===== src/rtl/clock_period_monitor_if.sv =====
// Signal bundle between a divided-clock source and its period monitor.
// The source side (master) drives the slow clock. The monitor side (slave)
// returns the period measurement, the lock state and the fault pulses.
interface clock_period_monitor_if #(
  parameter int WIDTH = 8
);
  logic             clk_in;
  logic [WIDTH-1:0] period;
  logic [WIDTH-1:0] high_time;
  logic             period_valid;
  logic             locked;
  logic             period_error;
  logic             clock_lost;

  modport master (
    output clk_in,
    input  period,
    input  high_time,
    input  period_valid,
    input  locked,
    input  period_error,
    input  clock_lost
  );

  modport slave (
    input  clk_in,
    output period,
    output high_time,
    output period_valid,
    output locked,
    output period_error,
    output clock_lost
  );
endinterface


===== src/rtl/clock_period_monitor.sv =====
// clock_period_monitor: measures the period of a slow, asynchronous clock
// (clk_in) in clock8 cycles. It reports every measured period, asserts
// locked after LOCK_COUNT consecutive in-tolerance periods, and pulses
// period_error or clock_lost when the clock misbehaves.
// Optional feature macro: CLOCK_MONITOR_DUTY_EN. When defined, the monitor
// also measures the high time of each period and folds the duty cycle into
// the good/bad decision. When undefined, high_time is tied to 0.
module clock_period_monitor #(
  parameter int WIDTH      = 8,
  parameter int EXPECTED   = 100,
  parameter int TOLERANCE  = 2,
  parameter int LOCK_COUNT = 4,
  parameter int TIMEOUT    = 200
) (
  input  logic                   clock8,
  input  logic                   reset,
  clock_period_monitor_if.slave  mon_if
);

  // Width of the good-period counter: must hold values 0..LOCK_COUNT.
  localparam int GCW = $clog2(LOCK_COUNT + 1);

  // Comparisons against EXPECTED are done one bit wider than the counter so
  // that the absolute difference never wraps.
  localparam logic [WIDTH:0]   EXP_EXT     = (WIDTH + 1)'(EXPECTED);
  localparam logic [WIDTH:0]   TOL_EXT     = (WIDTH + 1)'(TOLERANCE);
  localparam logic [WIDTH-1:0] TIMEOUT_CNT = WIDTH'(TIMEOUT);
  localparam logic [WIDTH-1:0] CNT_MAX     = {WIDTH{1'b1}};
  localparam logic [WIDTH-1:0] CNT_ONE     = WIDTH'(1);
  localparam logic [GCW-1:0]   GC_LAST     = GCW'(LOCK_COUNT - 1);

  typedef enum logic [1:0] {
    ST_SEARCH  = 2'd0,
    ST_ACQUIRE = 2'd1,
    ST_LOCKED  = 2'd2
  } state_t;

  // Synchronizer and edge history
  logic r_s1;
  logic r_s2;
  logic r_s3;
  logic w_edge;

  // FSM state and measurement registers
  state_t           r_state;
  state_t           w_state_next;
  logic [WIDTH-1:0] r_cnt;
  logic [WIDTH-1:0] w_cnt_next;
  logic [WIDTH-1:0] w_cnt_inc;
  logic [GCW-1:0]   r_gcnt;
  logic [GCW-1:0]   w_gcnt_next;
  logic [WIDTH-1:0] r_period;
  logic [WIDTH-1:0] w_period_next;

  // Registered status and pulse outputs
  logic r_valid;
  logic w_valid_next;
  logic r_err;
  logic w_err_next;
  logic r_lost;
  logic w_lost_next;
  logic r_locked;
  logic w_locked_next;

  // Period tolerance check
  logic [WIDTH:0] w_cnt_ext;
  logic [WIDTH:0] w_diff;
  logic           w_period_ok;
  logic           w_good;
  logic           w_timeout;

  // Two-flop synchronizer plus a history flop for rising-edge detection.
  always_ff @(posedge clock8) begin
    if (reset) begin
      r_s1 <= 1'b0;
      r_s2 <= 1'b0;
      r_s3 <= 1'b0;
    end else begin
      r_s1 <= mon_if.clk_in;
      r_s2 <= r_s1;
      r_s3 <= r_s2;
    end
  end

  assign w_edge = r_s2 & ~r_s3;

  // Saturating increment keeps the counter pinned at its maximum instead
  // of wrapping back into the tolerance window.
  assign w_cnt_inc = (r_cnt == CNT_MAX) ? r_cnt : r_cnt + CNT_ONE;

  assign w_cnt_ext   = {1'b0, r_cnt};
  assign w_diff      = (w_cnt_ext >= EXP_EXT) ? (w_cnt_ext - EXP_EXT)
                                              : (EXP_EXT - w_cnt_ext);
  assign w_period_ok = (w_diff <= TOL_EXT);
  assign w_timeout   = (r_cnt == TIMEOUT_CNT);

`ifdef CLOCK_MONITOR_DUTY_EN
  localparam logic [WIDTH:0] HALF_EXT = (WIDTH + 1)'(EXPECTED / 2);

  logic [WIDTH-1:0] r_hcnt;
  logic [WIDTH-1:0] r_high_time;
  logic [WIDTH:0]   w_hcnt_ext;
  logic [WIDTH:0]   w_hdiff;
  logic             w_high_ok;

  // High-time counter: the edge cycle itself has s2 high, so an edge
  // restarts the count at 1 rather than 0.
  always_ff @(posedge clock8) begin
    if (reset) begin
      r_hcnt <= '0;
    end else if (w_edge) begin
      r_hcnt <= CNT_ONE;
    end else if (r_state == ST_SEARCH) begin
      r_hcnt <= '0;
    end else if (r_s2 && (r_hcnt != CNT_MAX)) begin
      r_hcnt <= r_hcnt + CNT_ONE;
    end
  end

  // Capture the high time alongside each reported period.
  always_ff @(posedge clock8) begin
    if (reset) begin
      r_high_time <= '0;
    end else if (w_valid_next) begin
      r_high_time <= r_hcnt;
    end
  end

  assign w_hcnt_ext = {1'b0, r_hcnt};
  assign w_hdiff    = (w_hcnt_ext >= HALF_EXT) ? (w_hcnt_ext - HALF_EXT)
                                               : (HALF_EXT - w_hcnt_ext);
  assign w_high_ok  = (w_hdiff <= TOL_EXT);
  assign w_good     = w_period_ok & w_high_ok;

  assign mon_if.high_time = r_high_time;
`else
  assign w_good           = w_period_ok;
  assign mon_if.high_time = '0;
`endif

  // Next-state, counter and output decode. An edge always takes priority
  // over the timeout, so a period of exactly TIMEOUT is reported (as bad).
  always_comb begin
    w_state_next  = r_state;
    w_cnt_next    = w_cnt_inc;
    w_gcnt_next   = r_gcnt;
    w_period_next = r_period;
    w_valid_next  = 1'b0;
    w_err_next    = 1'b0;
    w_lost_next   = 1'b0;
    w_locked_next = r_locked;

    case (r_state)
      ST_SEARCH: begin
        // First edge only starts a measurement; nothing to report yet.
        w_cnt_next = '0;
        if (w_edge) begin
          w_state_next = ST_ACQUIRE;
          w_cnt_next   = CNT_ONE;
          w_gcnt_next  = '0;
        end
      end

      ST_ACQUIRE: begin
        if (w_edge) begin
          w_cnt_next    = CNT_ONE;
          w_period_next = r_cnt;
          w_valid_next  = 1'b1;
          if (w_good) begin
            w_gcnt_next = r_gcnt + GCW'(1);
            if (r_gcnt == GC_LAST) begin
              w_state_next  = ST_LOCKED;
              w_locked_next = 1'b1;
            end
          end else begin
            w_gcnt_next = '0;
          end
        end else if (w_timeout) begin
          w_state_next  = ST_SEARCH;
          w_cnt_next    = '0;
          w_gcnt_next   = '0;
          w_lost_next   = 1'b1;
          w_locked_next = 1'b0;
        end
      end

      ST_LOCKED: begin
        if (w_edge) begin
          w_cnt_next    = CNT_ONE;
          w_period_next = r_cnt;
          w_valid_next  = 1'b1;
          if (!w_good) begin
            w_state_next  = ST_ACQUIRE;
            w_gcnt_next   = '0;
            w_err_next    = 1'b1;
            w_locked_next = 1'b0;
          end
        end else if (w_timeout) begin
          w_state_next  = ST_SEARCH;
          w_cnt_next    = '0;
          w_gcnt_next   = '0;
          w_lost_next   = 1'b1;
          w_locked_next = 1'b0;
        end
      end

      default: begin
        w_state_next  = ST_SEARCH;
        w_cnt_next    = '0;
        w_gcnt_next   = '0;
        w_locked_next = 1'b0;
      end
    endcase
  end

  // State, counters and all registered outputs.
  always_ff @(posedge clock8) begin
    if (reset) begin
      r_state  <= ST_SEARCH;
      r_cnt    <= '0;
      r_gcnt   <= '0;
      r_period <= '0;
      r_valid  <= 1'b0;
      r_err    <= 1'b0;
      r_lost   <= 1'b0;
      r_locked <= 1'b0;
    end else begin
      r_state  <= w_state_next;
      r_cnt    <= w_cnt_next;
      r_gcnt   <= w_gcnt_next;
      r_period <= w_period_next;
      r_valid  <= w_valid_next;
      r_err    <= w_err_next;
      r_lost   <= w_lost_next;
      r_locked <= w_locked_next;
    end
  end

  assign mon_if.period       = r_period;
  assign mon_if.period_valid = r_valid;
  assign mon_if.period_error = r_err;
  assign mon_if.clock_lost   = r_lost;
  assign mon_if.locked       = r_locked;

endmodule

===== src/flat_wrapper.sv =====
// flat-port wrapper written by rule: the top's interface ports become plain ports
module clock_period_monitor_flat 
#(
  parameter int WIDTH      = 8,
  parameter int EXPECTED   = 100,
  parameter int TOLERANCE  = 2,
  parameter int LOCK_COUNT = 4,
  parameter int TIMEOUT    = 200
)
  (clock8, reset, mon_if_clk_in, mon_if_period, mon_if_high_time, mon_if_period_valid, mon_if_locked, mon_if_period_error, mon_if_clock_lost);
  clock_period_monitor_if #(.WIDTH(WIDTH)) mon_if_i ();
  input  logic clock8;
  input  logic reset;
  input wire logic [$bits(mon_if_i.clk_in)-1:0] mon_if_clk_in;
  output wire logic [$bits(mon_if_i.period)-1:0] mon_if_period;
  output wire logic [$bits(mon_if_i.high_time)-1:0] mon_if_high_time;
  output wire logic [$bits(mon_if_i.period_valid)-1:0] mon_if_period_valid;
  output wire logic [$bits(mon_if_i.locked)-1:0] mon_if_locked;
  output wire logic [$bits(mon_if_i.period_error)-1:0] mon_if_period_error;
  output wire logic [$bits(mon_if_i.clock_lost)-1:0] mon_if_clock_lost;
  assign mon_if_i.clk_in = mon_if_clk_in;
  assign mon_if_period = mon_if_i.period;
  assign mon_if_high_time = mon_if_i.high_time;
  assign mon_if_period_valid = mon_if_i.period_valid;
  assign mon_if_locked = mon_if_i.locked;
  assign mon_if_period_error = mon_if_i.period_error;
  assign mon_if_clock_lost = mon_if_i.clock_lost;
  clock_period_monitor #(.WIDTH(WIDTH), .EXPECTED(EXPECTED), .TOLERANCE(TOLERANCE), .LOCK_COUNT(LOCK_COUNT), .TIMEOUT(TIMEOUT)) u_core (.clock8(clock8), .reset(reset), .mon_if(mon_if_i));
endmodule

===== config.mk =====
export PLATFORM = asap7
export DESIGN_NAME = clock_period_monitor_flat
export DESIGN_NICKNAME = d
export VERILOG_FILES = /design/src/rtl/clock_period_monitor_if.sv /design/src/rtl/clock_period_monitor.sv /design/src/flat_wrapper.sv
export SDC_FILE = /design/constraint.sdc
export NUM_CORES = 1
export LEC_CHECK = 0
export ABC_AREA = 1
export ABC_CLOCK_PERIOD_IN_PS = 620
export BUFFER_PORTS_ARGS = -buffer_cell BUFx2_ASAP7_75t_R
export CAP_MARGIN = 5
export CORE_MARGIN = 1.5
export CORE_UTILIZATION = 55
export CORNER = TC
export CTS_BUF_LIST = BUFx2_ASAP7_75t_R
export DETAILED_ROUTE_END_ITERATION = 7
export PLACE_DENSITY = 0.86
export SLEW_MARGIN = 30
export SYNTH_ARGS = -nofsm -noshare
export SYNTH_HDL_FRONTEND = slang
export SYNTH_SLANG_ARGS = --single-unit
export TNS_END_PERCENT = 20

===== constraint.sdc =====
# times in ps, capacitances in fF
create_clock -name clock8 -period 620 [get_ports clock8]
set_input_delay 124 -clock clock8 [delete_from_list [all_inputs] [get_ports clock8]]
set_output_delay 124 -clock clock8 [all_outputs]
set_load 5 [all_outputs]

===== asap7_excerpts/config.mk =====
# From asap7/config.mk (excerpt)
# A value set with ?= is a default, which the design's own settings replace.
export DONT_USE_CELLS          = *x1p*_ASAP7* *xp*_ASAP7*
export DONT_USE_CELLS          += SDF* ICG*
export IO_PLACER_H             ?= M4
export IO_PLACER_V             ?= M5
export MIN_ROUTING_LAYER       ?= M2
export MIN_CLK_ROUTING_LAYER   ?= M4
export MAX_ROUTING_LAYER       ?= M7

===== asap7_excerpts/tech.lef =====
# From asap7/lef/asap7_tech_1x_201209.lef (excerpt)
LAYER M2
  TYPE ROUTING ;
  DIRECTION HORIZONTAL ;
  WIDTH 0.018 ;
  PITCH 0.045 0.036 ;
END M2
LAYER M3
  TYPE ROUTING ;
  DIRECTION VERTICAL ;
  PITCH 0.036 ;
  WIDTH 0.018 ;
END M3
LAYER M4
  TYPE ROUTING ;
  DIRECTION HORIZONTAL ;
  PITCH 0.048 ;
  WIDTH 0.024 ;
END M4
LAYER M5
  TYPE ROUTING ;
  DIRECTION VERTICAL ;
  PITCH 0.048 ;
  WIDTH 0.024 ;
END M5
LAYER M6
  TYPE ROUTING ;
  DIRECTION HORIZONTAL ;
  PITCH 0.064 ;
  WIDTH 0.032 ;
END M6
LAYER M7
  TYPE ROUTING ;
  DIRECTION VERTICAL ;
  PITCH 0.064 ;
  WIDTH 0.032 ;
  TYPE ROUTING ;
  DIRECTION VERTICAL ;
END M7
# From asap7/lef/asap7sc7p5t_28_R_1x_220121a.lef (excerpt)
SITE asap7sc7p5t
  CLASS CORE ;
  SIZE 0.054 BY 0.270 ;
END asap7sc7p5t

===== asap7_excerpts/setRC.tcl =====
# From asap7/setRC.tcl (excerpt)
# Resistance in kohm and capacitance in fF, per um of wire. Final timing uses extracted values instead.
set_layer_rc -layer M2 -resistance 4.62311E-02 -capacitance 1.84542E-01
set_layer_rc -layer M3 -resistance 3.63251E-02 -capacitance 1.53955E-01
set_layer_rc -layer M4 -resistance 2.03083E-02 -capacitance 1.89434E-01
set_layer_rc -layer M5 -resistance 1.93005E-02 -capacitance 1.71593E-01
set_layer_rc -layer M6 -resistance 1.18619E-02 -capacitance 1.76146E-01
set_layer_rc -layer M7 -resistance 1.25311E-02 -capacitance 1.47030E-01
set_wire_rc -signal -resistance 3.23151E-02 -capacitance 1.73323E-01
set_wire_rc -clock -resistance 5.13971E-02 -capacitance 1.44549E-01

===== asap7_excerpts/cells.lib =====
/* Parts of the Liberty data used for synthesis and timing (excerpt, values as in the source). It
   holds, for a selection of cell families, the type with the most instances after synthesis of run
   1. Some cells of the worst setup path after synthesis of run 1 are included. Delay tables are
   given for some arcs of that path, cut to the rows and columns near its slews and loads. Of an
   arc's conditions, only those that set its delay on the path are kept. Further tables are
   examples, with their first few index points only. Units and nominal conditions, the same in each
   file, are given once. Everything else is left out. */
/* asap7/lib/NLDM/asap7sc7p5t_AO_RVT_TT_nldm_211120.lib.gz */
library (asap7sc7p5t_AO_RVT_TT_nldm_211120) {
  delay_model : table_lookup;
  capacitive_load_unit (1,ff);
  leakage_power_unit : "1pW";
  time_unit : "1ps";
  voltage_unit : "1V";
  nom_temperature : 25;
  nom_voltage : 0.7;
  operating_conditions (PVT_0P7V_25C) {
    process : 1;
    temperature : 25;
    voltage : 0.7;
  }
  cell (AOI21x1_ASAP7_75t_R) {
    area : 0.11664;
    leakage_power () {
      value : 126.959;
    }
    pin (Y) {
      direction : output;
      function : "(!A1 * !B) + (!A2 * !B)";
      max_capacitance : 23.04;
    }
    pin (A1) {
      direction : input;
      capacitance : 1.11252;
    }
    pin (A2) {
      direction : input;
      capacitance : 0.963289;
    }
    pin (B) {
      direction : input;
      capacitance : 1.13437;
    }
  }
}
/* asap7/lib/NLDM/asap7sc7p5t_INVBUF_RVT_TT_nldm_220122.lib.gz */
library (asap7sc7p5t_INVBUF_RVT_TT_nldm_211120) {
  lu_table_template (delay_template_7x7_x1) {
    variable_1 : input_net_transition;
    variable_2 : total_output_net_capacitance;
  }
  cell (BUFx2_ASAP7_75t_R) {
    area : 0.0729;
    pin (Y) {
      direction : output;
      function : "A";
      max_capacitance : 92.16;
      timing () {
        related_pin : "A";
        timing_sense : positive_unate;
        timing_type : combinational;
        cell_rise (delay_template_7x7_x1) {
          index_1 ("20, 40, 80");
          index_2 ("5.76, 11.52");
          values ( \
            "31.5351, 43.0399", \
            "37.1229, 48.6769", \
            "44.615, 56.2311" \
          );
        }
      }
    }
    pin (A) {
      direction : input;
      capacitance : 0.534279;
    }
  }
  cell (INVx1_ASAP7_75t_R) {
    area : 0.04374;
    leakage_power () {
      value : 51.1588;
    }
    pin (Y) {
      direction : output;
      function : "!A";
      max_capacitance : 46.08;
      timing () {
        related_pin : "A";
        timing_sense : negative_unate;
        timing_type : combinational;
        cell_rise (delay_template_7x7_x1) {
          index_1 ("5, 10");
          index_2 ("1.44, 2.88, 5.76");
          values ( \
            "9.84125, 15.5755, 26.9756", \
            "11.6159, 17.3129, 28.738" \
          );
        }
      }
    }
    pin (A) {
      direction : input;
      capacitance : 0.619928;
    }
  }
}
/* asap7/lib/NLDM/asap7sc7p5t_OA_RVT_TT_nldm_211120.lib.gz */
library (asap7sc7p5t_OA_RVT_TT_nldm_211120) {
  lu_table_template (delay_template_7x7_x1) {
    variable_1 : input_net_transition;
    variable_2 : total_output_net_capacitance;
  }
  cell (OA21x2_ASAP7_75t_R) {
    area : 0.10206;
    pin (Y) {
      direction : output;
      function : "(A1 * B) + (A2 * B)";
      max_capacitance : 92.16;
      timing () {
        related_pin : "B";
        timing_sense : positive_unate;
        timing_type : combinational;
        when : "(A1 * !A2)";
        cell_rise (delay_template_7x7_x1) {
          index_1 ("5, 10, 20, 40");
          index_2 ("1.44, 2.88");
          values ( \
            "21.7928, 25.4705", \
            "22.9436, 26.6196", \
            "25.2324, 28.9025", \
            "29.2952, 33.0099" \
          );
        }
      }
    }
    pin (A1) {
      direction : input;
      capacitance : 0.554684;
    }
    pin (A2) {
      direction : input;
      capacitance : 0.584891;
    }
    pin (B) {
      direction : input;
      capacitance : 0.572654;
    }
  }
}
/* asap7/lib/NLDM/asap7sc7p5t_SEQ_RVT_TT_nldm_220123.lib */
library (asap7sc7p5t_SEQ_RVT_TT_nldm_220123) {
  power_lut_template (passive_power_template_7x1) {
    variable_1 : input_transition_time;
  }
  cell (DFFHQNx1_ASAP7_75t_R) {
    area : 0.2916;
    leakage_power () {
      value : 229.737;
    }
    pin (QN) {
      direction : output;
      function : "IQN";
      max_capacitance : 46.08;
    }
    pin (CLK) {
      direction : input;
      capacitance : 0.474736;
      internal_power () {
        when : "(!D * !QN)";
        fall_power (passive_power_template_7x1) {
          index_1 ("5, 10, 20");
          values ( \
            "0.573837, 0.570405, 0.564506" \
          );
        }
      }
    }
    pin (D) {
      direction : input;
      capacitance : 0.558822;
    }
    ff (IQN,IQNN) {
      clocked_on : "CLK";
      next_state : "!D";
    }
  }
}
/* asap7/lib/NLDM/asap7sc7p5t_SIMPLE_RVT_TT_nldm_211120.lib.gz */
library (asap7sc7p5t_SIMPLE_RVT_TT_nldm_211120) {
  cell (NOR2x1_ASAP7_75t_R) {
    area : 0.08748;
    leakage_power () {
      value : 82.0628;
    }
    pin (Y) {
      direction : output;
      function : "(!A * !B)";
      max_capacitance : 46.08;
    }
    pin (A) {
      direction : input;
      capacitance : 1.00136;
    }
    pin (B) {
      direction : input;
      capacitance : 1.01718;
    }
  }
}

---- Word level (Yosys, flattened, before mapping) ----
Index checks and enable logic that the tools add are counted.
Widths: inputs -> output; s select.
operators by class
  add/subtract/negate cells ............... 4
  magnitude comparators ................... 2
  eq/ne operators ......................... 10
  muxes and demuxes ....................... 31
  bitwise operators ....................... 6
  reduce and logical (&&, ||, !) cells .... 9
operators by type and width
  operator             count
  $mux 8               3
  $mux 3               6
  $eq 8x8->1 const B   2
  $pmux 8 s2           1
  $mux 2               7
  $mux 1               10
  $le 9x2->1 const B   1
  $mux 9               1
  $ne 3x3->1 const B   3
  $pmux 3 s3           1
  $sub 7x8->9 const A  1
  $sub 8x7->9 const B  1
  $add 8x1->8 const B  1
  $ge 8x7->1 const B   1
  $reduce_and 4->1     2
  $pmux 2 s3           1
  $reduce_or 3->1      2
  $not 1->1            5
  $ne 4x2->1 const B   1
  $reduce_and 2->1     2
  $reduce_or 2->1      2
  $add 3x1->3 const B  1
  $eq 3x2->1 const B   1
  $pmux 1 s3           1
  other kinds (5)      5
storage, ports and cells
  flip-flop bits (word level) ............. 28
  bits of input ports ..................... 3
  logic and storage cells ................. 73

---- Longest topological paths before layout ----
Gate-level depths: netlist of run 1.
  depth after elaboration ................. 6
  mapped depth ............................ 8
  gate-level depth less buffers ........... 8

---- Worst setup path after synthesis of run 1 ----
OpenSTA, ideal clock, no wires.
  kind .................................... input port to flip-flop
  start point ............................. input reset
  end point ............................... register u_core.r_period[4] (netlist: u_core.mon_if.period[4])
  data arrival time ....................... 225.9 ps
  required time ........................... 600.6 ps
  setup slack ............................. 374.7 ps
  cell stages on the path ................. 4
  path through ............................ INVx1 > BUFx2 > OA21x2 > OA21x2
RTL lines
  what                  line                         text
  from (decl)           flat_wrapper.sv:13           input logic reset;
  to (signal assigned)  clock_period_monitor.sv:231  r_period <= w_period_next;
  to (decl)             clock_period_monitor.sv:52   logic [WIDTH-1:0] r_period;

---- Worst setup path in the final report of run 1 ----
  start point ............................. register u_core.r_locked (netlist: u_core.mon_if.locked)
  end point ............................... output mon_if_locked
RTL lines
  what                    line                         text
  from (decl)             clock_period_monitor.sv:62   logic r_locked;
  from (signal assigned)  clock_period_monitor.sv:235  r_locked <= w_locked_next;
  to (decl)               flat_wrapper.sv:18           output wire logic [$bits(mon_if_i.locked)-1:0] mon_if_locked;
No word-level cell between the ends.

---- Cells and area after synthesis of run 1, for the excerpt's cell types ----
instances and area
  library cell                   count  area (um^2)
  DFFHQNx1                       28     8.165
  INVx1                          26     1.137
  NOR2x1                         22     1.925
  AOI21x1                        21     2.449
  OA21x2                         16     1.633
  BUFx2                          10     0.729
  types not in the excerpt (22)  77     8.500
  total                          200    24.538

---- Slew, load and delay along the worst setup path after synthesis of run 1 ----
OpenSTA, ideal clock, no wires.
launch
  kind .................................... input port to flip-flop
  input arrival ........................... 124.0 ps
arcs
  library cell  pins    transitions   slew at the input (ps)  fanout  load capacitance (fF)  arc delay (ps)
  INVx1         A -> Y  fall -> rise  0.0                     5       3.24                   15.3
  BUFx2         A -> Y  rise -> rise  30.4                    10      8.05                   39.0
  OA21x2        B -> Y  rise -> rise  39.0                    1       0.57                   26.9
  OA21x2        B -> Y  rise -> rise  10.1                    1       0.56                   20.7
end of the path
  data arrival time ....................... 225.9 ps
  required time ........................... 600.6 ps
  setup slack ............................. 374.7 ps

==> results of run 1 <==
[layer usage]
| layer | track usage (%) | vias up |
|---|---|---|
| M7 | 0 | - |
| M2 | 11.7 | 763 |
| M6 | 0 | 0 |
| M1 | - | 630 |
| M4 | 0.984 | 13 |
| M5 | 1.35 | 0 |
| M3 | 9.75 | 67 |
[report_power, final]
part	switching [mW]	internal, mW	total [mW]	leakage (nW)
combinational	0.0428	0.0230	0.0658	16.3
clock	0.0148	0.00510	0.0199	0.205
sequential	0.00677	0.0625	0.0693	6.18
[cell families after synthesis]
| group | Yosys count |
|---|---|
| xor+xnor | 6 |
| simple gates | 69 |
| compound gates | 50 |
| flops | 28 |
| buf+inv | 46 |
| other cells | 1 |
[cell usage in the layout (no fill, tap or decap), types with 2 or more instances in the layout]
| cell | Yosys | layout |
|---|---|---|
| NAND2x2_ASAP7_75t_R | 6 | 6 |
| AND2x2_ASAP7_75t_R | 9 | 9 |
| NOR2x1_ASAP7_75t_R | 22 | 22 |
| DFFHQNx1_ASAP7_75t_R | 28 | 28 |
| INVx1_ASAP7_75t_R | 26 | 26 |
| TIELOx1_ASAP7_75t_R | 1 | 8 |
| OAI21x1_ASAP7_75t_R | 9 | 9 |
| BUFx2_ASAP7_75t_R | 10 | 17 |
| AND3x1_ASAP7_75t_R | 2 | 2 |
| OA21x2_ASAP7_75t_R | 16 | 16 |
| AOI21x1_ASAP7_75t_R | 21 | 21 |
| NAND2x1_ASAP7_75t_R | 19 | 19 |
| INVx2_ASAP7_75t_R | 5 | 5 |
| AO21x1_ASAP7_75t_R | 3 | 3 |
| NOR2x2_ASAP7_75t_R | 4 | 4 |
| XOR2x2_ASAP7_75t_R | 6 | 6 |
[worst max-delay path, delay by kind of cell (launching register included)]
| kind | cells | cell delay, ps |
|---|---|---|
| buffers and inverters | 2 | 50 |
| DFF | 1 | 65 |
[registers in the layout, indices dropped and copies added (netlist names)]
name,cells
u_core.mon_if.period,8
u_core.r_gcnt,3
u_core.r_state,2
u_core.r_s2,1
u_core.r_cnt,8
u_core.r_s1,1
u_core.r_s3,1
u_core.mon_if.period_valid,1
u_core.mon_if.locked,1
u_core.mon_if.period_error,1
u_core.mon_if.clock_lost,1
[per-stage QoR]
step | cells | instance area (um2) | utilization (%)
after floorplan | 207 | 24.8 | -
after global placement | 256 | 26.0 | 60.4
after detailed placement | 256 | 26.0 | 60.4
after CTS | 259 | 26.2 | 60.9
after global routing | 259 | 26.2 | 60.9
final | 259 | 26.2 | 60.9
[synth_stat cells]
cell	instances	area, um2
AND2x2_ASAP7_75t_R	9	0.787
AND3x1_ASAP7_75t_R	2	0.175
AND3x2_ASAP7_75t_R	1	0.102
AND4x1_ASAP7_75t_R	1	0.102
AND5x1_ASAP7_75t_R	1	0.117
AO21x1_ASAP7_75t_R	3	0.262
AO22x1_ASAP7_75t_R	1	0.131
AOI21x1_ASAP7_75t_R	21	2.45
BUFx12f_ASAP7_75t_R	1	0.262
BUFx2_ASAP7_75t_R	10	0.729
BUFx6f_ASAP7_75t_R	2	0.292
DFFHQNx1_ASAP7_75t_R	28	8.16
INVx1_ASAP7_75t_R	26	1.14
INVx2_ASAP7_75t_R	5	0.292
INVx3_ASAP7_75t_R	1	0.0729
INVx4_ASAP7_75t_R	1	0.0875
NAND2x1_ASAP7_75t_R	19	1.66
NAND2x2_ASAP7_75t_R	6	0.875
NAND3x2_ASAP7_75t_R	1	0.292
NOR2x1_ASAP7_75t_R	22	1.92
NOR2x2_ASAP7_75t_R	4	0.583
NOR3x1_ASAP7_75t_R	1	0.160
OA21x2_ASAP7_75t_R	16	1.63
OAI21x1_ASAP7_75t_R	9	1.05
OR3x1_ASAP7_75t_R	1	0.0875
OR4x1_ASAP7_75t_R	1	0.102
TIELOx1_ASAP7_75t_R	1	0.0437
XOR2x2_ASAP7_75t_R	6	0.962
[path summary, 6_finish.rpt]
check	to	slack [ps]	depth (start not counted)
setup / recovery	mon_if_locked	330	2
hold / removal	u_core.r_s2$_SDFF_PP0_	49	1
hold reg to reg	u_core.r_s2$_SDFF_PP0_	49	1
setup reg to reg	u_core.r_cnt[6]$_SDFFE_PP0P_	343	7
[final cells by class]
type | count | area [um2]
fill | 239 | 16.8
multi-input combinational | 125 | 13.5
sequential | 28 | 8.16
inverter | 33 | 1.59
tap | 48 | 1.40
timing repair buffer | 14 | 1.02
tie | 8 | 0.350
clock buffer | 3 | 0.219
==> metrics.txt, run 1 <==
# TYPE chip_impl_metric gauge
chip_impl_info{name="outcome",value="finished clean"} 1
chip_impl_metric{name="wl_m4",unit="um"} 24
chip_impl_metric{name="whs",unit="ps"} 49.3
chip_impl_metric{name="yosys.area_share.xor_xnor",unit="%"} 3.92
chip_impl_metric{name="die-height",unit="um"} 9.68
chip_impl_metric{name="finalPower",unit="mW"} 0.155
chip_impl_metric{name="ys_types",unit=""} 28
chip_impl_metric{name="clk_transition_reported_paths",unit="ps"} 46
chip_impl_metric{name="first_pass_grt_wire_length",unit="um"} 590
chip_impl_info{name="dr.max_layer_used",value="M5"} 1
chip_impl_info{name="worst_r2r_startpoint",value="u_core.r_cnt[0]$_SDFFE_PP0P_"} 1
chip_impl_metric{name="ys_warn_count",unit=""} 1
chip_impl_metric{name="route.detailed.drc",unit=""} 0
chip_impl_metric{name="crit_arrival",unit="ps"} 166
chip_impl_metric{name="post_route_cells_drive_above_1_share",unit="%"} 31.8
chip_impl_metric{name="finalCriticalPeriod",unit="ps"} 290
chip_impl_metric{name="setup_total_negative_slack",unit="ps"} 0
chip_impl_info{name="rsz0062_at_grt",value="no"} 1
chip_impl_metric{name="number_of_buffers_inserted_for_hold_repair_after_clock_tree_synthesis",unit=""} 0
chip_impl_info{name="synth_comb_area_leader",value="simple AND/OR/NAND/NOR gates"} 1
chip_impl_metric{name="global_route.overflow_total",unit=""} 0
chip_impl_info{name="crit_path_start_kind",value="register"} 1
chip_impl_metric{name="power_leakage",unit="nW"} 22.6
chip_impl_metric{name="worst_pin_slew",unit="ps"} 117
chip_impl_metric{name="initialDrtViolationCount",unit=""} 11
chip_impl_metric{name="postRouteAntennaNets",unit=""} 0
chip_impl_metric{name="design.die.area",unit="um2"} 93.7
chip_impl_metric{name="compound_gate_fraction_of_synth_area",unit="%"} 22.5
chip_impl_metric{name="vias",unit=""} 1473
chip_impl_metric{name="yosys_register_bits",unit=""} 28
chip_impl_metric{name="clk_path_buf_depth",unit=""} 2
chip_impl_metric{name="clkLatencyLatePin",unit="ps"} 52
chip_impl_metric{name="ys_seq_area_share",unit="%"} 33.3
chip_impl_metric{name="num_io_pins",unit=""} 23
chip_impl_metric{name="grt_start_max_net_pins",unit=""} 15
chip_impl_metric{name="fin_ws",unit="ps"} 330
chip_impl_info{name="hp-class",value="reg -> reg"} 1
chip_impl_metric{name="track_usage",unit="%"} 4.93
chip_impl_metric{name="synthesized_area_fraction_occupied_by_and_or_nand_nor_cells",unit="%"} 28.4
chip_impl_info{name="min_from",value="u_core.r_s1$_SDFF_PP0_"} 1
chip_impl_metric{name="final-hold-violation-count",unit=""} 0
chip_impl_metric{name="nets",unit=""} 216
chip_impl_metric{name="fin_worst_skew",unit="ps"} 6.68
chip_impl_metric{name="cts_made_buffers",unit=""} 3
chip_impl_metric{name="synthesis.area_per_instance",unit="um2"} 0.123
chip_impl_metric{name="max_stage_delay",unit="ps"} 65
chip_impl_metric{name="routed_via_density",unit=""} 5.69
chip_impl_metric{name="syn-instance-count",unit=""} 200
chip_impl_metric{name="place_congestion",unit=""} 0.499
chip_impl_metric{name="portBuffers",unit=""} 14
chip_impl_metric{name="place_hpwl",unit="um"} 301
chip_impl_metric{name="core_region_area",unit="um2"} 43.0
chip_impl_metric{name="core.rowCount",unit=""} 24
chip_impl_metric{name="crit_fanout",unit=""} 2
chip_impl_metric{name="post_cts_setup_buffer_count",unit=""} 0
chip_impl_metric{name="post-route-period-util",unit="%"} 46.8
chip_impl_metric{name="n_antenna_cell",unit=""} 0
chip_impl_metric{name="slew-limit-headroom",unit="%"} 63.4
chip_impl_metric{name="yosys.area_share.adder",unit="%"} 0
chip_impl_info{name="cts_tree",value="done"} 1
chip_impl_metric{name="sinks_on_clock_net",unit=""} 28
chip_impl_metric{name="first_global_vias",unit=""} 1365
chip_impl_metric{name="wirelength",unit="um"} 355
chip_impl_metric{name="drv_cap",unit=""} 0
chip_impl_metric{name="die_x",unit="um"} 9.68
chip_impl_metric{name="power.density",unit="nW/um2"} 5920
chip_impl_info{name="path_cells",value="INVx1 -> BUFx2"} 1
chip_impl_metric{name="initial_utilization",unit="%"} 57.0
chip_impl_info{name="worst_setup_path_end_kind",value="output pin"} 1
chip_impl_metric{name="synth.cell_area",unit="um2"} 24.5
chip_impl_metric{name="detail_route.wl_per_cell",unit="um"} 1.37
chip_impl_metric{name="drt_pass1_iterations",unit=""} 2
chip_impl_metric{name="m3_wirelength",unit="um"} 173
chip_impl_info{name="cts-root-buf",value="BUFx2_ASAP7_75t_R"} 1
chip_impl_metric{name="routedLengthm2",unit="um"} 147
chip_impl_metric{name="worst-endpoint-required",unit="ps"} 496
chip_impl_metric{name="fmax",unit="MHz"} 3450
chip_impl_metric{name="timing_max_transition_violations_final",unit=""} 0
chip_impl_info{name="timing.setup.critical_path_class",value="reg -> out"} 1
chip_impl_info{name="cpMaxStageDelayCell",value="DFFHQNx1_ASAP7_75t_R"} 1
chip_impl_metric{name="ctsResizeCount",unit=""} 0
chip_impl_metric{name="cts-htree-levels",unit=""} 1
chip_impl_metric{name="synth_to_layout_area_growth",unit="%"} 6.77
chip_impl_metric{name="worst_ir_drop_vdd",unit="mV"} 1.24
chip_impl_info{name="timing.critical_path.from",value="u_core.mon_if.locked$_SDFFE_PP0P_"} 1
chip_impl_metric{name="finalSetupViolCount",unit=""} 0
chip_impl_metric{name="dp_slack",unit="ps"} 295
Note: power is estimated with default switching activity, not from simulation.
==> run 2, diff against run 1 <==
--- a/config.mk
+++ b/config.mk
@@ -6,7 +6,7 @@
 export NUM_CORES = 1
 export LEC_CHECK = 0
 export ABC_AREA = 1
-export ABC_CLOCK_PERIOD_IN_PS = 620
+export ABC_CLOCK_PERIOD_IN_PS = 280
 export BUFFER_PORTS_ARGS = -buffer_cell BUFx2_ASAP7_75t_R
 export CAP_MARGIN = 5
 export CORE_MARGIN = 1.5
==> constraint.sdc (replaced) <==
# times in ps, capacitances in fF
create_clock -name clock8 -period 280 [get_ports clock8]
set_input_delay 56 -clock clock8 [delete_from_list [all_inputs] [get_ports clock8]]
set_output_delay 56 -clock clock8 [all_outputs]
set_load 5 [all_outputs]
==> metrics.txt, run 2 (synthesized netlist as in run 1, its figures left out) <==
# TYPE chip_impl_metric gauge
chip_impl_metric{name="track_usage",unit="%"} 5.18
chip_impl_metric{name="slew-limit-headroom",unit="%"} 73.0
chip_impl_metric{name="layout.cells.non_filler",unit=""} 266
chip_impl_metric{name="route.detailed.drc",unit=""} 0
chip_impl_metric{name="finalSetupViolCount",unit=""} 0
chip_impl_info{name="critPathTopFamily",value="simple AND/OR/NAND/NOR gates"} 1
chip_impl_metric{name="num_io_pins",unit=""} 23
chip_impl_info{name="layout.cells.most_common",value="DFFHQNx1_ASAP7_75t_R"} 1
chip_impl_metric{name="first_pass_grt_wire_length",unit="um"} 619
chip_impl_metric{name="design.die.area",unit="um2"} 93.7
chip_impl_metric{name="post_route_cells_drive_above_1_share",unit="%"} 33.9
chip_impl_metric{name="number_of_buffers_inserted_for_hold_repair_after_clock_tree_synthesis",unit=""} 0
chip_impl_metric{name="first_global_vias",unit=""} 1410
chip_impl_metric{name="grt_start_max_net_pins",unit=""} 16
chip_impl_metric{name="initialDrtViolationCount",unit=""} 8
chip_impl_metric{name="portBuffers",unit=""} 14
chip_impl_metric{name="power.density",unit="nW/um2"} 12900
chip_impl_metric{name="cts_made_buffers",unit=""} 3
chip_impl_metric{name="vias",unit=""} 1489
chip_impl_metric{name="detail_route.wl_per_cell",unit="um"} 1.33
chip_impl_info{name="crit_path_start_kind",value="register"} 1
chip_impl_metric{name="crit_fanout",unit=""} 6
chip_impl_info{name="path_cells",value="NOR2x2 -> NAND2x2 -> NOR2x2 -> NAND2x1 -> NOR2x1 -> NAND2x1 -> AND3x2"} 1
chip_impl_metric{name="place_congestion",unit=""} 0.500
chip_impl_metric{name="final-hold-violation-count",unit=""} 0
chip_impl_metric{name="worst-endpoint-required",unit="ps"} 322
chip_impl_metric{name="timing_max_transition_violations_final",unit=""} 0
chip_impl_metric{name="max_stage_delay",unit="ps"} 94
chip_impl_metric{name="core.rowCount",unit=""} 24
chip_impl_metric{name="drt_pass1_iterations",unit=""} 2
chip_impl_metric{name="clk_transition_reported_paths",unit="ps"} 48
chip_impl_metric{name="synth_to_layout_area_growth",unit="%"} 9.15
chip_impl_metric{name="clk_path_buf_depth",unit=""} 2
chip_impl_metric{name="ctsResizeCount",unit=""} 0
chip_impl_metric{name="fin_worst_skew",unit="ps"} 4.76
chip_impl_metric{name="crit_arrival",unit="ps"} 308
chip_impl_metric{name="global_route.overflow_total",unit=""} 0
chip_impl_metric{name="die-height",unit="um"} 9.68
chip_impl_metric{name="place_hpwl",unit="um"} 298
chip_impl_metric{name="power_leakage",unit="nW"} 23.7
chip_impl_info{name="cpMaxStageDelayCell",value="DFFHQNx1_ASAP7_75t_R"} 1
chip_impl_info{name="worst_setup_path_end_kind",value="register"} 1
chip_impl_info{name="rsz0062_at_grt",value="no"} 1
chip_impl_metric{name="finalCriticalPeriod",unit="ps"} 266
chip_impl_info{name="cts_tree",value="done"} 1
chip_impl_metric{name="post-route-period-util",unit="%"} 95.0
chip_impl_metric{name="initial_utilization",unit="%"} 57.0
chip_impl_metric{name="wirelength",unit="um"} 353
chip_impl_metric{name="critical_path_buf_inv_count",unit=""} 0
chip_impl_metric{name="worst_ir_drop_vdd",unit="mV"} 3.34
chip_impl_metric{name="fmax",unit="MHz"} 3760
chip_impl_metric{name="clkLatencyLatePin",unit="ps"} 53
chip_impl_metric{name="sinks_on_clock_net",unit=""} 28
chip_impl_metric{name="core_region_area",unit="um2"} 43.0
chip_impl_metric{name="dp.cells",unit=""} 262
chip_impl_metric{name="final_util",unit="%"} 62.2
chip_impl_metric{name="fin_ws",unit="ps"} 14.1
chip_impl_metric{name="r2r_slack",unit="ps"} 14
chip_impl_metric{name="cts-htree-levels",unit=""} 1
chip_impl_metric{name="setup_total_negative_slack",unit="ps"} 0
chip_impl_metric{name="post_cts_setup_buffer_count",unit=""} 0
chip_impl_metric{name="nets",unit=""} 222
chip_impl_info{name="final_cell_mix",value="28 x DFFHQNx1_ASAP7_75t_R, 26 x INVx1_ASAP7_75t_R, 22 x NOR2x1_ASAP7_75t_R"} 1
chip_impl_metric{name="n_antenna_cell",unit=""} 0
chip_impl_metric{name="routed_via_density",unit=""} 5.60
chip_impl_info{name="cts-root-buf",value="BUFx2_ASAP7_75t_R"} 1
chip_impl_info{name="hp-class",value="in -> reg"} 1
chip_impl_info{name="timing.setup.critical_path_class",value="reg -> reg"} 1
chip_impl_metric{name="die_x",unit="um"} 9.68
chip_impl_metric{name="dp_slack",unit="ps"} 18.0
chip_impl_metric{name="worst_pin_slew",unit="ps"} 86.5
chip_impl_metric{name="postRouteAntennaNets",unit=""} 0
chip_impl_info{name="outcome",value="finished clean"} 1
chip_impl_metric{name="drv_cap",unit=""} 0
## run 2: cell types whose count changed in the layout (fill, tap and decap cells not counted)
cell | before | now
INVx2_ASAP7_75t_R | 5 | 6
BUFx3_ASAP7_75t_R | 0 | 6
## run 2: per-layer routing
layer | vias to the layer above | GRT usage, % | wire length, um
M1 | 644 | - | -
M4 | 14 | 0.940 | 22
M7 | - | 0 | 0
M5 | 0 | 2.04 | 13
M6 | 0 | 0 | 0
M3 | 58 | 9.88 | 168
M2 | 773 | 12.3 | 149
## run 2: power breakdown
part	switching, mW	internal (mW)
logic	0.0939	0.0514
clock network	0.0367	0.0122
registers	0.0142	0.138
total	0.145	0.202
## run 2: cell type report
type	count	area (um2)
Inverter	33	1.59
Fill cell	237	16.3
Multi-Input combinational cell	125	13.5
Clock buffer	3	0.219
Clock inverter	1	0.0583
Tap cell	48	1.40
Tie cell	8	0.350
Timing Repair Buffer	20	1.55
Sequential cell	28	8.16
## run 2: final timing paths
kind                                              startpoint                      endpoint  cells past startpoint
worst max register to register  u_core.r_cnt[0]$_SDFFE_PP0P_  u_core.r_cnt[6]$_SDFFE_PP0P_                      7
worst min register to register        u_core.r_s1$_SDFF_PP0_        u_core.r_s2$_SDFF_PP0_                      1
worst max-delay path            u_core.r_cnt[0]$_SDFFE_PP0P_  u_core.r_cnt[6]$_SDFFE_PP0P_                      7
worst min-delay path                           mon_if_clk_in        u_core.r_s1$_SDFF_PP0_                      2
## run 2: worst register-to-register path: stages (launching register included)
cell and delay [ps]:
DFFHQNx1_ASAP7_75t_R 94, NOR2x2_ASAP7_75t_R 38, NAND2x2_ASAP7_75t_R 28, NOR2x2_ASAP7_75t_R 18, NAND2x1_ASAP7_75t_R 18, NOR2x1_ASAP7_75t_R 17
NAND2x1_ASAP7_75t_R 14, AND3x2_ASAP7_75t_R 29
## run 2: stage by stage
| step | hold slack, ps | instance area [um2] | power (mW) |
|---|---|---|---|
| 2_1_floorplan | 48.9 | 24.8 | 0.295 |
| 3_3_place_gp | 49.6 | 26.5 | 0.304 |
| 3_5_place_dp | 49.7 | 26.5 | 0.305 |
| 4_1_cts | 12.2 | 26.8 | 0.349 |
| 5_1_grt | 9.51 | 26.8 | 0.361 |
| 6_report | 13.5 | 26.8 | 0.347 |
==> run 3, diff against run 2 <==
--- a/config.mk
+++ b/config.mk
@@ -9,12 +9,14 @@
 export ABC_CLOCK_PERIOD_IN_PS = 280
 export BUFFER_PORTS_ARGS = -buffer_cell BUFx2_ASAP7_75t_R
 export CAP_MARGIN = 5
+export CELL_PAD_IN_SITES_DETAIL_PLACEMENT = 1
+export CELL_PAD_IN_SITES_GLOBAL_PLACEMENT = 1
 export CORE_MARGIN = 1.5
-export CORE_UTILIZATION = 55
+export CORE_UTILIZATION = 47
 export CORNER = TC
 export CTS_BUF_LIST = BUFx2_ASAP7_75t_R
 export DETAILED_ROUTE_END_ITERATION = 7
-export PLACE_DENSITY = 0.86
+export PLACE_DENSITY = 0.91
 export SLEW_MARGIN = 30
 export SYNTH_ARGS = -nofsm -noshare
 export SYNTH_HDL_FRONTEND = slang
==> metrics.txt, run 3 (synthesized netlist as in run 1, its figures left out) <==
# TYPE chip_impl_metric gauge
chip_impl_metric{name="power.density",unit="nW/um2"} 13000
chip_impl_info{name="worst_setup_path_end_kind",value="register"} 1
chip_impl_info{name="timing.critical_path.from",value="u_core.r_cnt[1]$_SDFFE_PP0P_"} 1
chip_impl_metric{name="power_leakage",unit="nW"} 23.8
chip_impl_metric{name="finalCriticalPeriod",unit="ps"} 264
chip_impl_metric{name="track_usage",unit="%"} 5.21
chip_impl_metric{name="fin_ws",unit="ps"} 16.4
chip_impl_metric{name="nets",unit=""} 222
chip_impl_metric{name="portBuffers",unit=""} 14
chip_impl_info{name="worst_r2r_startpoint",value="u_core.r_cnt[1]$_SDFFE_PP0P_"} 1
chip_impl_metric{name="fmax",unit="MHz"} 3790
chip_impl_metric{name="die_x",unit="um"} 10.2
chip_impl_metric{name="core.rowCount",unit=""} 26
chip_impl_metric{name="route.detailed.drc",unit=""} 0
chip_impl_metric{name="worst_pin_slew",unit="ps"} 86.0
chip_impl_metric{name="finalSetupViolCount",unit=""} 0
chip_impl_info{name="final_cell_mix",value="27 x DFFHQNx1_ASAP7_75t_R, 26 x INVx1_ASAP7_75t_R, 22 x NOR2x1_ASAP7_75t_R"} 1
chip_impl_metric{name="final_util",unit="%"} 53.4
chip_impl_metric{name="clkLatencyLatePin",unit="ps"} 53
chip_impl_info{name="cts-root-buf",value="BUFx2_ASAP7_75t_R"} 1
chip_impl_metric{name="cts_made_buffers",unit=""} 3
chip_impl_metric{name="worst_ir_drop_vdd",unit="mV"} 2.58
chip_impl_info{name="timing.setup.critical_path_class",value="reg -> reg"} 1
chip_impl_info{name="crit_path_start_kind",value="register"} 1
chip_impl_metric{name="wl_m4",unit="um"} 26
chip_impl_metric{name="r2r_slack",unit="ps"} 16
chip_impl_metric{name="routedLengthm2",unit="um"} 165
chip_impl_metric{name="number_of_buffers_inserted_for_hold_repair_after_clock_tree_synthesis",unit=""} 0
chip_impl_metric{name="synth_to_layout_area_growth",unit="%"} 9.69
chip_impl_metric{name="drv_cap",unit=""} 0
chip_impl_metric{name="detail_route.wl_per_cell",unit="um"} 1.54
chip_impl_metric{name="drt_pass1_iterations",unit=""} 2
chip_impl_metric{name="cts-htree-levels",unit=""} 1
chip_impl_metric{name="post-route-period-util",unit="%"} 94.1
chip_impl_metric{name="core_region_area",unit="um2"} 50.4
chip_impl_metric{name="wirelength",unit="um"} 416
chip_impl_metric{name="m3_wirelength",unit="um"} 207
chip_impl_metric{name="sinks_on_clock_net",unit=""} 28
chip_impl_metric{name="first_pass_grt_wire_length",unit="um"} 691
chip_impl_metric{name="reg2regPathDepth",unit=""} 6
chip_impl_metric{name="dp_slack",unit="ps"} 15.9
chip_impl_metric{name="crit_arrival",unit="ps"} 302
chip_impl_metric{name="initialDrtViolationCount",unit=""} 4
chip_impl_metric{name="num_io_pins",unit=""} 23
chip_impl_metric{name="global_route.overflow_total",unit=""} 0
chip_impl_metric{name="final-hold-violation-count",unit=""} 0
chip_impl_metric{name="initial_utilization",unit="%"} 48.7
chip_impl_info{name="outcome",value="finished clean"} 1
chip_impl_metric{name="crit_fanout",unit=""} 6
chip_impl_info{name="cts_tree",value="done"} 1
chip_impl_metric{name="n_antenna_cell",unit=""} 0
chip_impl_metric{name="place_congestion",unit=""} 0.540
chip_impl_metric{name="design.die.area",unit="um2"} 105
chip_impl_metric{name="clk_path_buf_depth",unit=""} 2
chip_impl_info{name="worst_setup_path_endpoint",value="u_core.r_cnt[2]$_SDFFE_PP0P_"} 1
chip_impl_metric{name="timing_max_transition_violations_final",unit=""} 0
chip_impl_info{name="layout.cells.most_common",value="DFFHQNx1_ASAP7_75t_R"} 1
chip_impl_metric{name="postRouteAntennaNets",unit=""} 0
chip_impl_metric{name="die-height",unit="um"} 10.2
chip_impl_metric{name="first_global_vias",unit=""} 1528
chip_impl_info{name="rsz0062_at_grt",value="no"} 1
chip_impl_metric{name="grt_start_max_net_pins",unit=""} 16
chip_impl_metric{name="slew-limit-headroom",unit="%"} 73.1
chip_impl_metric{name="clk_transition_reported_paths",unit="ps"} 48
chip_impl_info{name="crit-reg2reg-capture",value="u_core.r_cnt[2]$_SDFFE_PP0P_"} 1
chip_impl_metric{name="post_route_cells_drive_above_1_share",unit="%"} 34.4
chip_impl_metric{name="vias",unit=""} 1541
chip_impl_metric{name="setup_total_negative_slack",unit="ps"} 0
chip_impl_metric{name="fin_worst_skew",unit="ps"} 5.51
chip_impl_metric{name="routed_via_density",unit=""} 5.71
chip_impl_metric{name="place_hpwl",unit="um"} 357
chip_impl_metric{name="worst-endpoint-required",unit="ps"} 319
chip_impl_info{name="hp-class",value="in -> reg"} 1
==> run 3: cell types whose count changed in the layout (fill, tap and decap cells not counted) <==
cell | before | now
DFFHQNx1_ASAP7_75t_R | 28 | 27
DFFHQNx2_ASAP7_75t_R | 0 | 1
==> run 3: how the worst min path moves through the flow <==
stage                      startpoint  cells past startpoint  slack [ps]                endpoint
4_1_cts                 mon_if_clk_in                      2          12  u_core.r_s1$_SDFF_PP0_
2_1_floorplan  u_core.r_s1$_SDFF_PP0_                      1          49  u_core.r_s2$_SDFF_PP0_
3_3_place_gp   u_core.r_s1$_SDFF_PP0_                      1          50  u_core.r_s2$_SDFF_PP0_
3_5_place_dp   u_core.r_s1$_SDFF_PP0_                      1          50  u_core.r_s2$_SDFF_PP0_
5_1_grt                 mon_if_clk_in                      2          10  u_core.r_s1$_SDFF_PP0_
6_report                mon_if_clk_in                      2          13  u_core.r_s1$_SDFF_PP0_
==> run 3: layout make-up <==
type                    count  area (um2)
multi-input cells         125        13.5
fillers                   377        23.5
tie cells                   8       0.350
clock buffers               3       0.219
repair buffers             20        1.55
well taps                  52        1.52
flip-flops and latches     28        8.18
clock inverters             1      0.0583
inverters                  33        1.59
==> run 3: per-layer routing <==
metal / share of wire [%] / vias to the layer above / GRT usage, %
M3: 50 / 55 / 10.9
M2: 40 / 827 / 11.3
M1: - / 643 / -
M6: 0 / 0 / 0
M7: 0 / - / 0
M5: 4.1 / 0 / 2.02
M4: 6.3 / 16 / 0.955
==> run 3: per-stage QoR <==
stage,hold slack [ps],cell area [um2],std cells,power [mW]
after floorplan,48.9,24.8,207,0.295
after detailed placement,50.4,26.6,266,0.307
after global routing,10.4,26.9,270,0.361
final,13.0,26.9,270,0.349
after CTS,12.4,26.9,270,0.350
after global placement,49.7,26.6,266,0.305
==> run 3: repair_timing <==
action / CTS / global route
setup buffers: 0 / 0
resized for setup: 0 / 1
endpoints found under the setup margin: 0 / 1
==> run 3: power breakdown <==
group	internal, mW	leakage (nW)	switching (mW)
Clock	0.0122	0.256	0.0361
Sequential	0.139	6.23	0.0144
Combinational	0.0513	17.3	0.0964
Total	0.202	23.8	0.147
==> run 3: critical path, cell delays in order (launching register included) <==
cell	delay [ps]
DFFHQNx1_ASAP7_75t_R	92
NOR2x2_ASAP7_75t_R	33
NAND2x2_ASAP7_75t_R	22
OR4x1_ASAP7_75t_R	49
NOR2x2_ASAP7_75t_R	20
NAND2x2_ASAP7_75t_R	16
AOI21x1_ASAP7_75t_R	14
